==> src/rtl/muldiv_pkg.sv <==
// muldiv_pkg: shared op/state encodings and width-sized constants for the RV32M multiply/divide unit.
// The constant helpers return 64-bit values; callers cast them down to their own XLEN (XLEN <= 64).
package muldiv_pkg;
    typedef enum logic [2:0] {
        OP_MUL, OP_MULH, OP_MULHSU, OP_MULHU, OP_DIV, OP_DIVU, OP_REM, OP_REMU
    } op_e;
    typedef enum logic [1:0] {S_IDLE, S_BUSY, S_FIX, S_DONE} state_e;
    function automatic logic [63:0] min_neg(input int w);
        return 64'(1) << (w - 1);
    endfunction
    function automatic logic [63:0] all_ones(input int w);
        return (64'(1) << w) - 64'(1);
    endfunction
endpackage

==> src/rtl/muldiv_signfix.sv <==
// muldiv_signfix: conditional two's-complement negate, used for operand magnitudes and result sign fix-up.
module muldiv_signfix #(
    parameter int W = 32
) (
    input  logic [W-1:0] val_i,
    input  logic         neg_i,
    output logic [W-1:0] val_o
);
    assign val_o = neg_i ? -val_i : val_i;
endmodule

==> src/rtl/muldiv_r32m.sv <==
// muldiv_r32m: iterative RV32M multiply/divide unit, one bit per cycle, with valid/ready handshakes,
// pipeline kill and a pass-through destination tag.
module muldiv_r32m
    import muldiv_pkg::*;
#(
    parameter int XLEN  = 32,
    parameter int TAG_W = 5
) (
    input  logic             clk_i,
    input  logic             rst_ni,
    input  logic             in_valid_i,
    output logic             in_ready_o,
    input  logic [2:0]       op_i,
    input  logic [XLEN-1:0]  a_i,
    input  logic [XLEN-1:0]  b_i,
    input  logic [TAG_W-1:0] tag_i,
    input  logic             kill_i,
    output logic             out_valid_o,
    input  logic             out_ready_i,
    output logic [XLEN-1:0]  result_o,
    output logic [TAG_W-1:0] out_tag_o,
    output logic             busy_o
);
    localparam int CW = $clog2(XLEN) + 1;
    localparam logic [XLEN-1:0] MINN = XLEN'(min_neg(XLEN));
    localparam logic [XLEN-1:0] ONES = XLEN'(all_ones(XLEN));

    state_e              state_q;
    op_e                 op_q;
    logic [CW-1:0]       cnt_q;
    logic [TAG_W-1:0]    tag_q;
    logic                neg_q, rneg_q, out_valid_q;
    logic [2*XLEN-1:0]   acc_q, acc_d;
    logic [XLEN-1:0]     b_q, result_q;

    op_e               op_in;
    logic              a_neg, b_neg, fast;
    logic [XLEN-1:0]   a_abs, b_abs, fast_res, rfix, fix_res;
    logic [XLEN:0]     msum, dtrial;
    logic [2*XLEN-1:0] pfix;

    assign op_in = op_e'(op_i);
    assign a_neg = (op_in inside {OP_MULH, OP_MULHSU, OP_DIV, OP_REM}) && a_i[XLEN-1];
    assign b_neg = (op_in inside {OP_MULH, OP_DIV, OP_REM}) && b_i[XLEN-1];

    muldiv_signfix #(.W(XLEN)) u_abs_a (.val_i(a_i), .neg_i(a_neg), .val_o(a_abs));
    muldiv_signfix #(.W(XLEN)) u_abs_b (.val_i(b_i), .neg_i(b_neg), .val_o(b_abs));

    // Divide by zero and signed overflow bypass the iteration and finish straight away.
    assign fast = op_i[2] && (b_i == '0 || ((op_in inside {OP_DIV, OP_REM}) && a_i == MINN && b_i == ONES));
    assign fast_res = (b_i == '0) ? (op_i[1] ? a_i : ONES) : (op_i[1] ? '0 : a_i);

    // Multiply: add multiplicand into the upper half when the lsb is set, then shift right.
    // Divide: shift remainder:quotient left and subtract the divisor when it fits.
    assign msum   = {1'b0, acc_q[2*XLEN-1:XLEN]} + (acc_q[0] ? {1'b0, b_q} : '0);
    assign dtrial = acc_q[2*XLEN-1:XLEN-1] - {1'b0, b_q};
    assign acc_d  = op_q[2] ? (dtrial[XLEN] ? {acc_q[2*XLEN-2:0], 1'b0}
                                            : {dtrial[XLEN-1:0], acc_q[XLEN-2:0], 1'b1})
                            : {msum, acc_q[XLEN-1:1]};

    // Negating the whole remainder:quotient pair yields the negated quotient in the low half.
    muldiv_signfix #(.W(2*XLEN)) u_fix_p (.val_i(acc_q), .neg_i(neg_q), .val_o(pfix));
    muldiv_signfix #(.W(XLEN)) u_fix_r (.val_i(acc_q[2*XLEN-1:XLEN]), .neg_i(rneg_q), .val_o(rfix));

    assign fix_res = (op_q == OP_MUL) ? pfix[XLEN-1:0]
                   : !op_q[2]         ? pfix[2*XLEN-1:XLEN]
                   : op_q[1]          ? rfix
                   :                    pfix[XLEN-1:0];

    always_ff @(posedge clk_i or negedge rst_ni) begin
        if (!rst_ni) begin
            state_q     <= S_IDLE;
            op_q        <= OP_MUL;
            cnt_q       <= '0;
            tag_q       <= '0;
            neg_q       <= 1'b0;
            rneg_q      <= 1'b0;
            acc_q       <= '0;
            b_q         <= '0;
            result_q    <= '0;
            out_valid_q <= 1'b0;
        end else if (kill_i) begin
            state_q     <= S_IDLE;
            out_valid_q <= 1'b0;
        end else begin
            case (state_q)
                S_IDLE: if (in_valid_i) begin
                    op_q    <= op_in;
                    tag_q   <= tag_i;
                    neg_q   <= a_neg ^ b_neg;
                    rneg_q  <= a_neg;
                    acc_q   <= {{XLEN{1'b0}}, a_abs};
                    b_q     <= b_abs;
                    cnt_q   <= '0;
                    state_q <= fast ? S_DONE : S_BUSY;
                    if (fast) begin
                        result_q    <= fast_res;
                        out_valid_q <= 1'b1;
                    end
                end
                S_BUSY: begin
                    acc_q <= acc_d;
                    cnt_q <= cnt_q + CW'(1);
                    if (cnt_q == CW'(XLEN - 1)) state_q <= S_FIX;
                end
                S_FIX: begin
                    result_q    <= fix_res;
                    out_valid_q <= 1'b1;
                    state_q     <= S_DONE;
                end
                S_DONE: if (out_ready_i) begin
                    out_valid_q <= 1'b0;
                    state_q     <= S_IDLE;
                end
                default: state_q <= S_IDLE;
            endcase
        end
    end

    assign in_ready_o  = (state_q == S_IDLE) && rst_ni;
    assign busy_o      = (state_q == S_BUSY) || (state_q == S_FIX);
    assign out_valid_o = out_valid_q;
    assign result_o    = result_q;
    assign out_tag_o   = tag_q;
endmodule

==> config.mk <==
export PLATFORM = asap7
export DESIGN_NAME = muldiv_r32m
export DESIGN_NICKNAME = d
export VERILOG_FILES = /design/src/rtl/muldiv_pkg.sv /design/src/rtl/muldiv_signfix.sv /design/src/rtl/muldiv_r32m.sv
export SDC_FILE = /design/constraint.sdc
export NUM_CORES = 1
export LEC_CHECK = 0
export BUFFER_PORTS_ARGS = -buffer_cell BUFx2_ASAP7_75t_R
export CAP_MARGIN = 30
export CORE_MARGIN = 1.5
export CORE_UTILIZATION = 63
export CORNER = BC
export CTS_CLUSTER_DIAMETER = 8
export DETAILED_ROUTE_END_ITERATION = 6
export GPL_ROUTABILITY_DRIVEN = 0
export PLACE_DENSITY = 0.84
export REMOVE_ABC_BUFFERS = 1
export SYNTH_ARGS = -nofsm -noshare
export SYNTH_HDL_FRONTEND = slang
export SYNTH_HIERARCHICAL = 1
export SYNTH_MINIMUM_KEEP_SIZE = 0
export SYNTH_SLANG_ARGS = --single-unit
==> constraint.sdc <==
# times in ps, capacitances in fF
create_clock -name clk_i -period 540 [get_ports clk_i]
set_clock_uncertainty 10 [all_clocks]
set_input_delay 162 -clock clk_i [delete_from_list [all_inputs] [get_ports clk_i]]
set_output_delay 162 -clock clk_i [all_outputs]
set_load 1 [all_outputs]
# --- Word level (Yosys, flattened, before mapping) ---
# Index checks and enable logic that the tools add are counted.
word_totals:
  reg_bits: 147
  in_bits: 77
  output_inout_bits: 40
  elab_cells: 88
classes:
  add_sub_neg: 7
  eq_ne: 16
  muxes: 31
  bitwise_logic: 2
  reduce_logical: 22
ops:
  columns: ["cell", "n"]
  rows:
  - ["2-to-1 mux 32 bit", 12]
  - ["2-to-1 mux 64 bit", 4]
  - ["case mux 64 bit (2 select lines)", 1]
  - ["negation 32 bit", 3]
  - ["equality test 32 bit (second input constant)", 2]
  - ["negation 64 bit", 1]
  - ["case mux 32 bit (2 select lines)", 1]
  - ["adder 32 x 32 -> 33 bit", 1]
  - ["subtractor 33 x 32 -> 33 bit", 1]
  - ["logical NOT 32 bit", 1]
  - ["!= test 3 bit (second input constant)", 4]
  - ["case mux 6 bit (2 select lines)", 1]
  - ["2-to-1 mux 2 bit", 5]
  - ["AND reduction 3 bit", 3]
  - ["case mux 2 bit (4 select lines)", 1]
  - ["AND reduction 4 bit", 2]
  - ["nonzero test 4 bit", 2]
  - ["adder 6 x 1 -> 6 bit (second input constant)", 1]
  - ["equality test 3 bit (second input constant)", 2]
  - ["equality test 6 x 5 -> 1 bit (second input constant)", 1]
  - ["logical AND 1 bit", 6]
  - ["2-to-1 mux 6 bit", 1]
  - ["nonzero test 2 bit", 3]
  - ["equality test 2 bit (second input constant)", 2]
  - ["12 further kinds", 17]

# --- Depth between registers and ports, before layout ---
# Gate-level depths: netlist (run 1).
logic_depth:
  depth_word: 10
  ltp_mapped: 16
  mapped_depth_nobuf: 12

# --- Cells and area by module ---
# The synthesis (run 1) kept the hierarchy.
modules_own_cells:
  columns: ["module", "n_inst", "cells_per_inst", "area_per_inst_um2", "seq_area_each_um2"]
  rows:
  - ["muldiv_r32m", 1, 1797, 221.135, 55.725]
  - ["muldiv_signfix at u_abs_a ...", 3, 104, 13.282, 0.000]
  - ["muldiv_signfix at u_fix_p", 1, 241, 28.402, 0.000]

# --- Least setup slack after synthesis (run 1) ---
# OpenSTA, ideal clock, no wires.
synth_path:
  kind: "input-to-reg"
  from: "input port a_i[8]"
  to: "register result_q[10] (netlist: result_o[10])"
  setup_ps: 14.7
  arrival_time_ps: 415.3
  t_required_ps: 515.3
  setup_slack_ps: 100.0
  cell_stages: 11
  path_buffers: 1
  path_cell_list: "OR4x1 OR5x1 OR5x1 OR5x1 OA21x2 OA211x2 AO21x1 INVx1 AND3x1 BUFx2 OA21x2"
synth_between:
  elab_chain_cells: 7
synth_lines:
  columns: ["item", "line", "rtl"]
  rows:
  - ["start: declaration", "muldiv_r32m.sv:14", "input logic [XLEN-1:0] a_i,"]
  - ["equality test 32 bit", "muldiv_r32m.sv:50", "assign fast = op_i[2] && (b_i == '0 || ((op_in inside {OP_DIV, OP_REM}) && a_i == MINN && b_i == ONES));"]
  - ["logical AND 1 bit (2 in a row)", "muldiv_r32m.sv:50", null]
  - ["logical OR 1 bit", "muldiv_r32m.sv:50", null]
  - ["logical AND 1 bit", "muldiv_r32m.sv:50", null]
  - ["!= test 2 bit (no source line)", null, null]
  - ["AND reduction 4 bit (no source line)", null, null]
  - ["end signal: assignment", "muldiv_r32m.sv:97", "result_q <= fast_res;"]
  - ["end signal: assignment", "muldiv_r32m.sv:107", "result_q <= fix_res;"]
  - ["end: declaration", "muldiv_r32m.sv:34", "logic [XLEN-1:0] b_q, result_q;"]
# No other way between the ends.
# A chain may end at the register's enable or synchronous reset.

# --- Worst setup path after layout (run 1) ---
layout_path:
  from: "input port a_i[16]"
  to: "register result_q[30] (netlist: result_o[30])"
# Same word-level chain as after synthesis.

==> flow_summary_export.csv, run 1 <==
group,metric,value,unit
timing,timing.fmax,2.15,GHz
cts,root_buffer,"BUFx8",
cts,clk-insertion-delay-late,66,ps
setup_path,cpPeakStageDelay,48,ps
timing,hold_viol,0,
floorplanning,dieArea,597,um2
setup_path,cp-start-kind,"primary input",
routing,vias,24600,
power,peakVddDrop,8.05,mV
cts,cts_setup_buffers,0,
cts,cts_resized,0,
setup_path,cpMostUsedCell,"OR5x1",
floorplanning,start_util,64.3,%
setup_path,arrival,508,ps
setup_path,crit_type,"primary input to flop",
setup_path,path_cells,"BUFx2, OR4x1, OR5x1, OR5x1, OR5x1, OA21x2, OA211x2, AO21x1, OR3x2, OR3x4, OA21x2",
setup_path,crit_family,"simple AND/OR/NAND/NOR gates",
floorplanning,io_pins,117,
global_route,grt_pass1_wl,11600,um
setup_path,cp.required,583,ps
logic_synthesis,synth_common_cells,"OA21x2 (246), XNOR2x2 (195), AO21x1 (171), BUFx2 (152), DFFASRHQNx1 (147)",
power,p_leak,0.202,uW
cts,cts_inserted_buffers,17,
run,max-cap-violations,0,
routing,detail-route-antenna-nets,0,
routing,wl_per_cell,2.95,um
place,preCtsSetupSlack,27.1,ps
cts,cts_tree,"done",
cts,clkTransAtPathRegs,11,ps
global_route,track_usage,15.3,%
cells_and_area,layout-drive-gt1-share,47.8,%
timing,layout_min_cycle_time,465,ps
cells_and_area,fillers,2376,
setup_path,cp-end-kind,"flop",
cts,htree_levels,4,
logic_synthesis,syn-mean-instance-area,0.123,um2
timing,drv_slew,0,
logic_synthesis,synth.ff_latch_count,147,
logic_synthesis,synth_area,289,um2
routing,drtIter0Drc,663,
timing,max_slew.worst_pin.slew,233,ps
routing,first_pass_iters,4,
logic_synthesis,synth_flop_cell,"DFFASRHQNx1",
power,power_density,16300,nW/um2
global_route,grt_pass1_vias,21000,
floorplanning,num_rows,78,
floorplanning,coreArea,450,um2
cts,cts_buffer_depth,2,
place,port_buffers,116,
cells_and_area,area_growth,5.32,%
logic_synthesis,synth_async_sr_flop_share,100,%
setup_path,cp.buffers_inverters,1,
routing,drc,0,
logic_synthesis,yosys.area.top_type,"DFFASRHQNx1",
cells_and_area,antenna-diode-count,0,
timing,maxSlewHeadroom,27.2,%
setup_path,crit_slowest_cell,"OR3x2",
cells_and_area,final_nets,2562,
global_route,grt-ovfl-total,0,
cts,clock-sinks,147,
cts,holdBufCountCts,0,
routing,routed_wl,7810,um
logic_synthesis,ys_seq_area_share,19.3,%
global_route,grt_start_max_net_pins,94,
status,outcome,"finished, final reports clean",
timing,setup_viol,0,
floorplanning,chipHeight,24.4,um
logic_synthesis,yosys.cell_types.count,46,
timing,tns,0,ps
timing,rsz0062_at_grt,"no",
hold_path,hold_path_class,"flop to flop",
logic_synthesis,synth_area_leaders,"DFFASRHQNx1 (19%), XNOR2x2 (11%), OA21x2 (8.7%), XOR2x2 (5.3%), AO21x1 (5.2%)",
place,dp_hpwl,5850,um
floorplanning,die_w,24.4,um
logic_synthesis,synth_top_area_share,19.3,%
timing,setup_slack,74.7,ps
logic_synthesis,synth_cells,2350,
timing,period_share,86.2,%
routing,via_per_inst,9.27,
logic_synthesis,yosysMostFrequentCell,"OA21x2",
logic_synthesis,synth_warnings,36,
setup_path,cp_max_fo,27,
## sequential cells by signal (all words and copies together), names as in the netlist
name / flops
result_o: 32
op_q: 3
neg_q: 1
b_q: 32
cnt_q: 6
out_valid_o: 1
state_q: 2
out_tag_o: 5
rneg_q: 1
acc_q: 64
## routing by layer
metal / global-route usage [%] / routed length (um) / vias up
M1: - / - / 8555
M6: 0 / 7 / 0
M7: 0 / 0 / -
M5: 3.72 / 249 / 8
M4: 4.85 / 1340 / 222
M2: 35.1 / 2370 / 13200
M3: 31.0 / 3850 / 2608
## cells in the final DEF (no fill, tap or decap), drive strengths merged, types with 2 or more instances in the layout
cell	Yosys	layout
NOR2	50	50
OA222	2	2
MAJ	20	20
FA	2	2
OR5	60	60
AND5	2	2
AOI21	30	30
AO22	10	10
AND4	15	15
XOR2	120	120
AO21	171	171
NAND3	3	3
OR4	139	139
INV	155	166
TIEHI	1	147
AND3	49	49
AND2	126	126
BUF	183	170
OAI21	26	26
OR3	136	136
AO221	20	20
OA33	9	9
OA221	2	2
AO32	25	25
AOI211	2	2
OA21	246	246
OA211	95	95
AO31	4	4
OR2	114	114
NAND2	107	107
AO211	6	6
AO222	4	4
OA22	39	39
DFFASRHQN	147	147
XNOR2	195	195
OA31	34	34
## power by group
part / internal, uW / total [uW] / switching, uW
clock: 315 / 528 / 213
sequential: 569 / 849 / 280
combinational: 1980 / 3590 / 1610
## path summary, 6_finish.rpt
| kind | endpoint | depth (start not counted) | slack, ps | from |
|---|---|---|---|---|
| worst max-delay path | result_o[30] | 11 | 75 | a_i[16] |
| worst min-delay path | neg_q | 1 | 30 | neg_q |
| worst max register to register | acc_q[59] | 12 | 79 | acc_q[0] |
| worst min register to register | neg_q | 1 | 30 | neg_q |
| max in group asynchronous | acc_q[14] | 3 | 253 | rst_ni |
| min in group asynchronous | acc_q[5] | 2 | 98 | rst_ni |
## area by class of cell
type / instances / area, um2 / area share [%]
Clock buffer: 19 / 5.61 / 1.84
Inverter: 155 / 6.94 / 2.28
Clock inverter: 12 / 1.39 / 0.454
Timing Repair Buffer: 151 / 12.1 / 3.96
Sequential cell: 147 / 55.7 / 18.3
Tap cell: 156 / 4.55 / 1.49
Tie cell: 147 / 6.43 / 2.11
Multi-Input combinational cell: 1864 / 212 / 69.6
## kinds of logic (layout without fill, tap and decap cells)
family                   after synthesis  in the layout  synth area share [%]
AND/OR/NAND/NOR                      802            802                  25.8
AO/OA/AOI/OAI                        725            725                  28.8
buffers and inverters                338            337                  7.44
XOR/XNOR                             315            315                  17.6
flip-flops                           147            147                  19.3
adder cells (fa/ha/maj)               22             22                  1.05
other                                  1            147                0.0151
## through the flow
stage / power, uW / utilization [%] / std cells / cell area [um2] / hold slack, ps
floorplan: 3940 / - / 2313 / 281 / 28.0
global placement: 4330 / 66.0 / 2618 / 297 / 29.1
detailed placement: 4370 / 66.1 / 2620 / 298 / 29.5
CTS: 4910 / 67.7 / 2651 / 305 / 29.8
global route: 5080 / 67.7 / 2651 / 305 / 31.9
finish: 4970 / 67.7 / 2651 / 305 / 29.9
## worst register-to-register path, stage by stage (launching register included)
cell	delay (ps)
DFFASRHQNx1	52
BUFx6f	26
BUFx6f	99
OR2x2	51
OA33x2	32
AND2x2	19
AO221x1	25
OR3x1	21
OA211x2	25
OA21x2	16
OA222x2	27
XNOR2x2	24
AO221x1	18
No activity file was read; power rests on OpenSTA's default activity.
==> run 2: changes to the inputs <==
CORE_ASPECT_RATIO = 1.2   (was not set)
==> run 2 against run 1 <==
  * First-iteration DRC count shrank 6.2%
  * Maximum frequency grew 1.4%
  * Global-route usage shrank 0.056 points
  * Hold slack gained 0.47 ps
  * Utilization grew 0.054 points
  * Die area is essentially flat
==> flow_summary_export.csv, run 2 (synthesized netlist as in run 1, its figures left out) <==
group,metric,value,unit
routing,wl_per_cell,2.93,um
floorplanning,num_rows,86,
routing,routed_wl,7840,um
place,dp_hpwl,5870,um
timing,maxSlewHeadroom,28.7,%
setup_path,cp.buffers_inverters,2,
run,max-cap-violations,0,
floorplanning,io_pins,117,
floorplanning,chipHeight,26.5,um
routing,via_per_inst,9.20,
setup_path,cp_max_fo,32,
cells_and_area,final_nets,2569,
cts,clock-sinks,147,
cells_and_area,final_area,307,um2
routing,wl_m3,4170,um
floorplanning,dieArea,597,um2
floorplanning,start_util,63.8,%
cells_and_area,layout_common_cells,"OA21x2 (246), XNOR2x2 (195), AO21x1 (171)",
setup_path,path_cells,"BUFx2, OR4x1, OR5x1, OR5x1, OR5x1, OA21x2, OA211x2, AO21x1, OR3x2, BUFx6f, OR3x4, OA21x2",
timing,timing.fmax,2.18,GHz
routing,wl_m4,1020,um
cells_and_area,antenna-diode-count,0,
timing,period_share,85.0,%
setup_path,cp.required,584,ps
hold_path,hold_path_class,"flop to flop",
routing,drtIter0Drc,622,
power,peakVddDrop,6.69,mV
cts,holdBufCountCts,0,
cells_and_area,area_growth,6.24,%
setup_path,cp-start-kind,"primary input",
routing,detail-route-antenna-nets,0,
timing,setup_viol,0,
status,outcome,"finished, final reports clean",
floorplanning,coreArea,454,um2
routing,drc,0,
timing,hold_viol,0,
routing,m2_length,2320,um
setup_path,cpMostUsedCell,"OR5x1",
cells_and_area,layoutNonFillerInstCount,2675,
cells_and_area,largest_reg_flops,64,
setup_path,cp-end-kind,"flop",
cts,cts_buffer_depth,2,
cells_and_area,layout_commonest_cell,"OA21x2",
cts,cts_setup_buffers,0,
global_route,track_usage,15.2,%
place,port_buffers,116,
hold_path,min_path_cells,1,
global_route,grt_pass1_vias,21500,
global_route,grt_start_max_net_pins,93,
cts,cts_inserted_buffers,17,
global_route,grt-ovfl-total,0,
timing,drv_slew,0,
floorplanning,die_w,22.6,um
setup_path,crit_type,"primary input to flop",
place,placed_area,299,um2
power,power_density,16300,nW/um2
setup_path,reg2reg_to,"acc_q[52]",
cts,clkTransAtPathRegs,12,ps
cts,htree_levels,4,
setup_path,r2r_start,"b_q[4]",
setup_path,crit_slowest_cell,"OR3x4",
power,p_leak,0.203,uW
timing,max_slew.worst_pin.slew,228,ps
cells_and_area,top_register,"acc_q",
setup_path,crit_family,"simple AND/OR/NAND/NOR gates",
hold_path,min_to,"neg_q",
hold_path,min-delay-start,"neg_q",
routing,first_pass_iters,4,
place,dp_cells,2643,
timing,rsz0062_at_grt,"no",
setup_path,r2r_slack,94,ps
cts,cts_tree,"done",
routing,vias,24600,
setup_path,cpPeakStageDelay,42,ps
cts,root_buffer,"BUFx8",
cells_and_area,layout-drive-gt1-share,48.0,%
cts,clk-insertion-delay-late,72,ps
setup_path,arrival,503,ps
setup_path,ff2ff_path_depth,10,
cts,cts_resized,0,
timing,layout_min_cycle_time,459,ps
routing,top_layer_used,"M6",
global_route,grt_pass1_wl,11700,um
## run 2: how the worst max path moves through the flow
stage,from,to,slack [ps],depth (start not counted)
global placement,a_i[16],result_o[30],38,12
finish,a_i[16],result_o[30],81,12
CTS,a_i[16],result_o[30],96,12
floorplan,acc_q[0],result_o[30],-166,10
global route,state_q[0],busy_o,82,4
detailed placement,a_i[16],result_o[30],37,12
## run 2: report_power, final
group          internal, uW  switching (uW)
sequential              569             290
clock                   310             237
combinational          1990            1610
total                  2870            2140
## run 2: routing by layer
metal  GRT usage (%)  vias up
M6                 0        0
M5              4.47        2
M3              33.9     2328
M1                 -     8572
M2              32.1    13400
M7                 0        -
M4              3.04      266
## run 2: final cells by class
| cell class | instances | area [um2] |
|---|---|---|
| clock inverter | 15 | 3.32 |
| sequential | 147 | 55.7 |
| inverter | 155 | 6.94 |
| fill | 2291 | 146 |
| clock buffer | 17 | 5.31 |
| tie | 147 | 6.43 |
| timing repair buffer | 158 | 12.6 |
| multi-input combinational | 1864 | 212 |
| tap | 172 | 5.02 |
## run 2: per-stage QoR
stage	setup TNS [ps]	utilization, %	hold slack, ps	setup slack (ps)	power, uW
after floorplan	-6374	-	28.0	-166	3940
after global placement	0	65.8	30.5	38.1	4340
after detailed placement	0	65.8	30.1	36.7	4390
after CTS	0	67.7	30.3	95.9	4940
after global routing	0	67.7	31.4	82.4	5110
final	0	67.7	30.3	81.0	5010
==> run 3: changes to the inputs <==
CORE_UTILIZATION = 57   (was 63)
PLACE_DENSITY = 0.8   (was 0.84)
clock period = 420 ps   (was 540 ps; I/O delays follow)
==> run 3 against run 2 <==
  * Routed wire length grew 1.5%
  * The run now ends with setup timing unresolved
  * Sequential cell count stayed put
  * Critical endpoint is now acc_q[58]
  * Worst setup slack worse by 86 ps
  * Non-clock buffer count is 71 higher
  * Via count up 0.12%
  * Sequential share of layout area decreased by 0.38 points
  * Register-to-register slack lost 99 ps
==> flow_summary_export.csv, run 3 (synthesized netlist as in run 1, its figures left out) <==
group,metric,value,unit
status,outcome,"complete, but fails checks",
status,violations,"setup timing",
timing,max_slew.worst_pin.slew,200,ps
timing,drv_slew,0,
cts,cts_inserted_buffers,17,
cells_and_area,layout_common_cells,"OA21x2 (246), XNOR2x2 (195), AO21x1 (171)",
floorplanning,io_pins,117,
global_route,track_usage,14.2,%
cells_and_area,layout_commonest_cell,"OA21x2",
hold_path,hold_path_class,"flop to flop",
routing,wl_per_cell,2.89,um
hold_path,min_to,"cnt_q[4]",
timing,rsz0062_at_grt,"no",
routing,m2_length,2460,um
timing,holdWs,31.2,ps
timing,period_share,101,%
cells_and_area,area_growth,8.50,%
place,dp_cells,2722,
cts,htree_levels,4,
global_route,grt_pass1_vias,21700,
routing,vias,24600,
place,port_buffers,116,
timing,maxSlewHeadroom,37.5,%
cts,cts_setup_buffers,0,
cts,clk-insertion-delay-late,71,ps
place,preCtsSetupSlack,-37.5,ps
hold_path,min_path_cells,1,
routing,wl_m3,4150,um
cts,cts_buffer_depth,2,
routing,routed_wl,7950,um
timing,timing.fmax,2.35,GHz
setup_path,r2r_slack,-5,ps
floorplanning,chipHeight,27.7,um
routing,detail-route-antenna-nets,0,
cells_and_area,final_nets,2640,
cts,clkTransAtPathRegs,13,ps
floorplanning,start_util,58.0,%
floorplanning,dieArea,652,um2
global_route,grt_pass1_wl,12000,um
setup_path,crit_type,"flop to flop",
routing,via_per_inst,8.94,
cts,cts_tree,"done",
routing,wl_m4,1010,um
floorplanning,die_w,23.6,um
setup_path,r2r_start,"acc_q[0]",
timing,setup_slack,-4.77,ps
timing,setup_viol,3,
cells_and_area,layout-drive-gt1-share,49.4,%
setup_path,arrival,458,ps
cells_and_area,antenna-diode-count,0,
setup_path,cp_max_fo,88,
timing,layout_min_cycle_time,425,ps
floorplanning,coreArea,499,um2
cts,cts_resized,0,
routing,drc,0,
setup_path,ff2ff_path_depth,11,
floorplanning,num_rows,90,
setup_path,cp-start-kind,"flop",
cts,root_buffer,"BUFx8",
cells_and_area,layoutNonFillerInstCount,2754,
place,dp_hpwl,6010,um
timing,hold_viol,0,
hold_path,min-delay-start,"cnt_q[4]",
cts,holdBufCountCts,0,
power,peakVddDrop,8.91,mV
routing,drtIter0Drc,860,
cells_and_area,utilization,63.0,%
global_route,grt_start_max_net_pins,103,
cells_and_area,top_register,"acc_q",
run,max-cap-violations,0,
power,power_density,20800,nW/um2
setup_path,cp.required,453,ps
cells_and_area,largest_reg_flops,64,
power,p_leak,0.209,uW
cts,clock-sinks,147,
setup_path,reg2reg_to,"acc_q[58]",
global_route,grt-ovfl-total,0,
setup_path,cp-end-kind,"flop",
routing,first_pass_iters,5,
## run 3: cell count changes in the layout (fill, tap and decap cells not counted), moves of 2 or more
cell,delta
CKINVDCx6p67,-2
CKINVDCx5p33,-2
BUFx3,+64
BUFx6f,+7
INVx5,+4
BUFx12,+2
INVx4,-2
## run 3: layout make-up
class | instances | area (um2)
Multi-Input combinational cell | 1864 | 212
Clock buffer | 20 | 5.95
Timing Repair Buffer | 229 | 19.5
Fill cell | 2580 | 185
Inverter | 155 | 6.94
Tie cell | 147 | 6.43
Sequential cell | 147 | 55.7
Tap cell | 180 | 5.25
Clock inverter | 12 | 2.14
## run 3: how the worst max path moves through the flow
stage                  start      endpoint  slack [ps]
floorplan           acc_q[0]  result_o[30]        -286
global placement     a_i[16]  result_o[28]         -33
detailed placement   a_i[16]  result_o[31]         -37
CTS                  a_i[16]  result_o[31]          23
global route        acc_q[0]     acc_q[60]           8
finish              acc_q[0]     acc_q[58]          -5
## run 3: critical path, stage by stage (launching register included)
cell and delay (ps):
DFFASRHQNx1 62, BUFx24 32, BUFx3 45, OR4x1 29, AND3x1 23, OR3x1 26, OA211x2 25, OA21x2 23
OA21x2 20, XNOR2x2 20, AO32x1 19, AO31x2 19
## run 3: through the flow
step	power, uW	cell area (um2)	TNS, ps
floorplan	5060	281	-14162
global placement	5650	306	-901
detailed placement	5700	306	-1011
CTS	6430	314	0
global route	6660	314	0
finish	6520	314	-7.94
## run 3: layer usage
metal,GRT usage [%],share of wire (%),up-vias
M1,-,-,8707
M2,30.7,31,13400
M3,30.8,52,2237
M4,3.18,13,252
M5,3.99,4.0,2
M6,0,0,2
M7,0.0598,0.038,-
## run 3: report_power, final
group	internal (uW)	switching [uW]
Sequential	731	244
Combinational	2600	2210
Clock	439	290
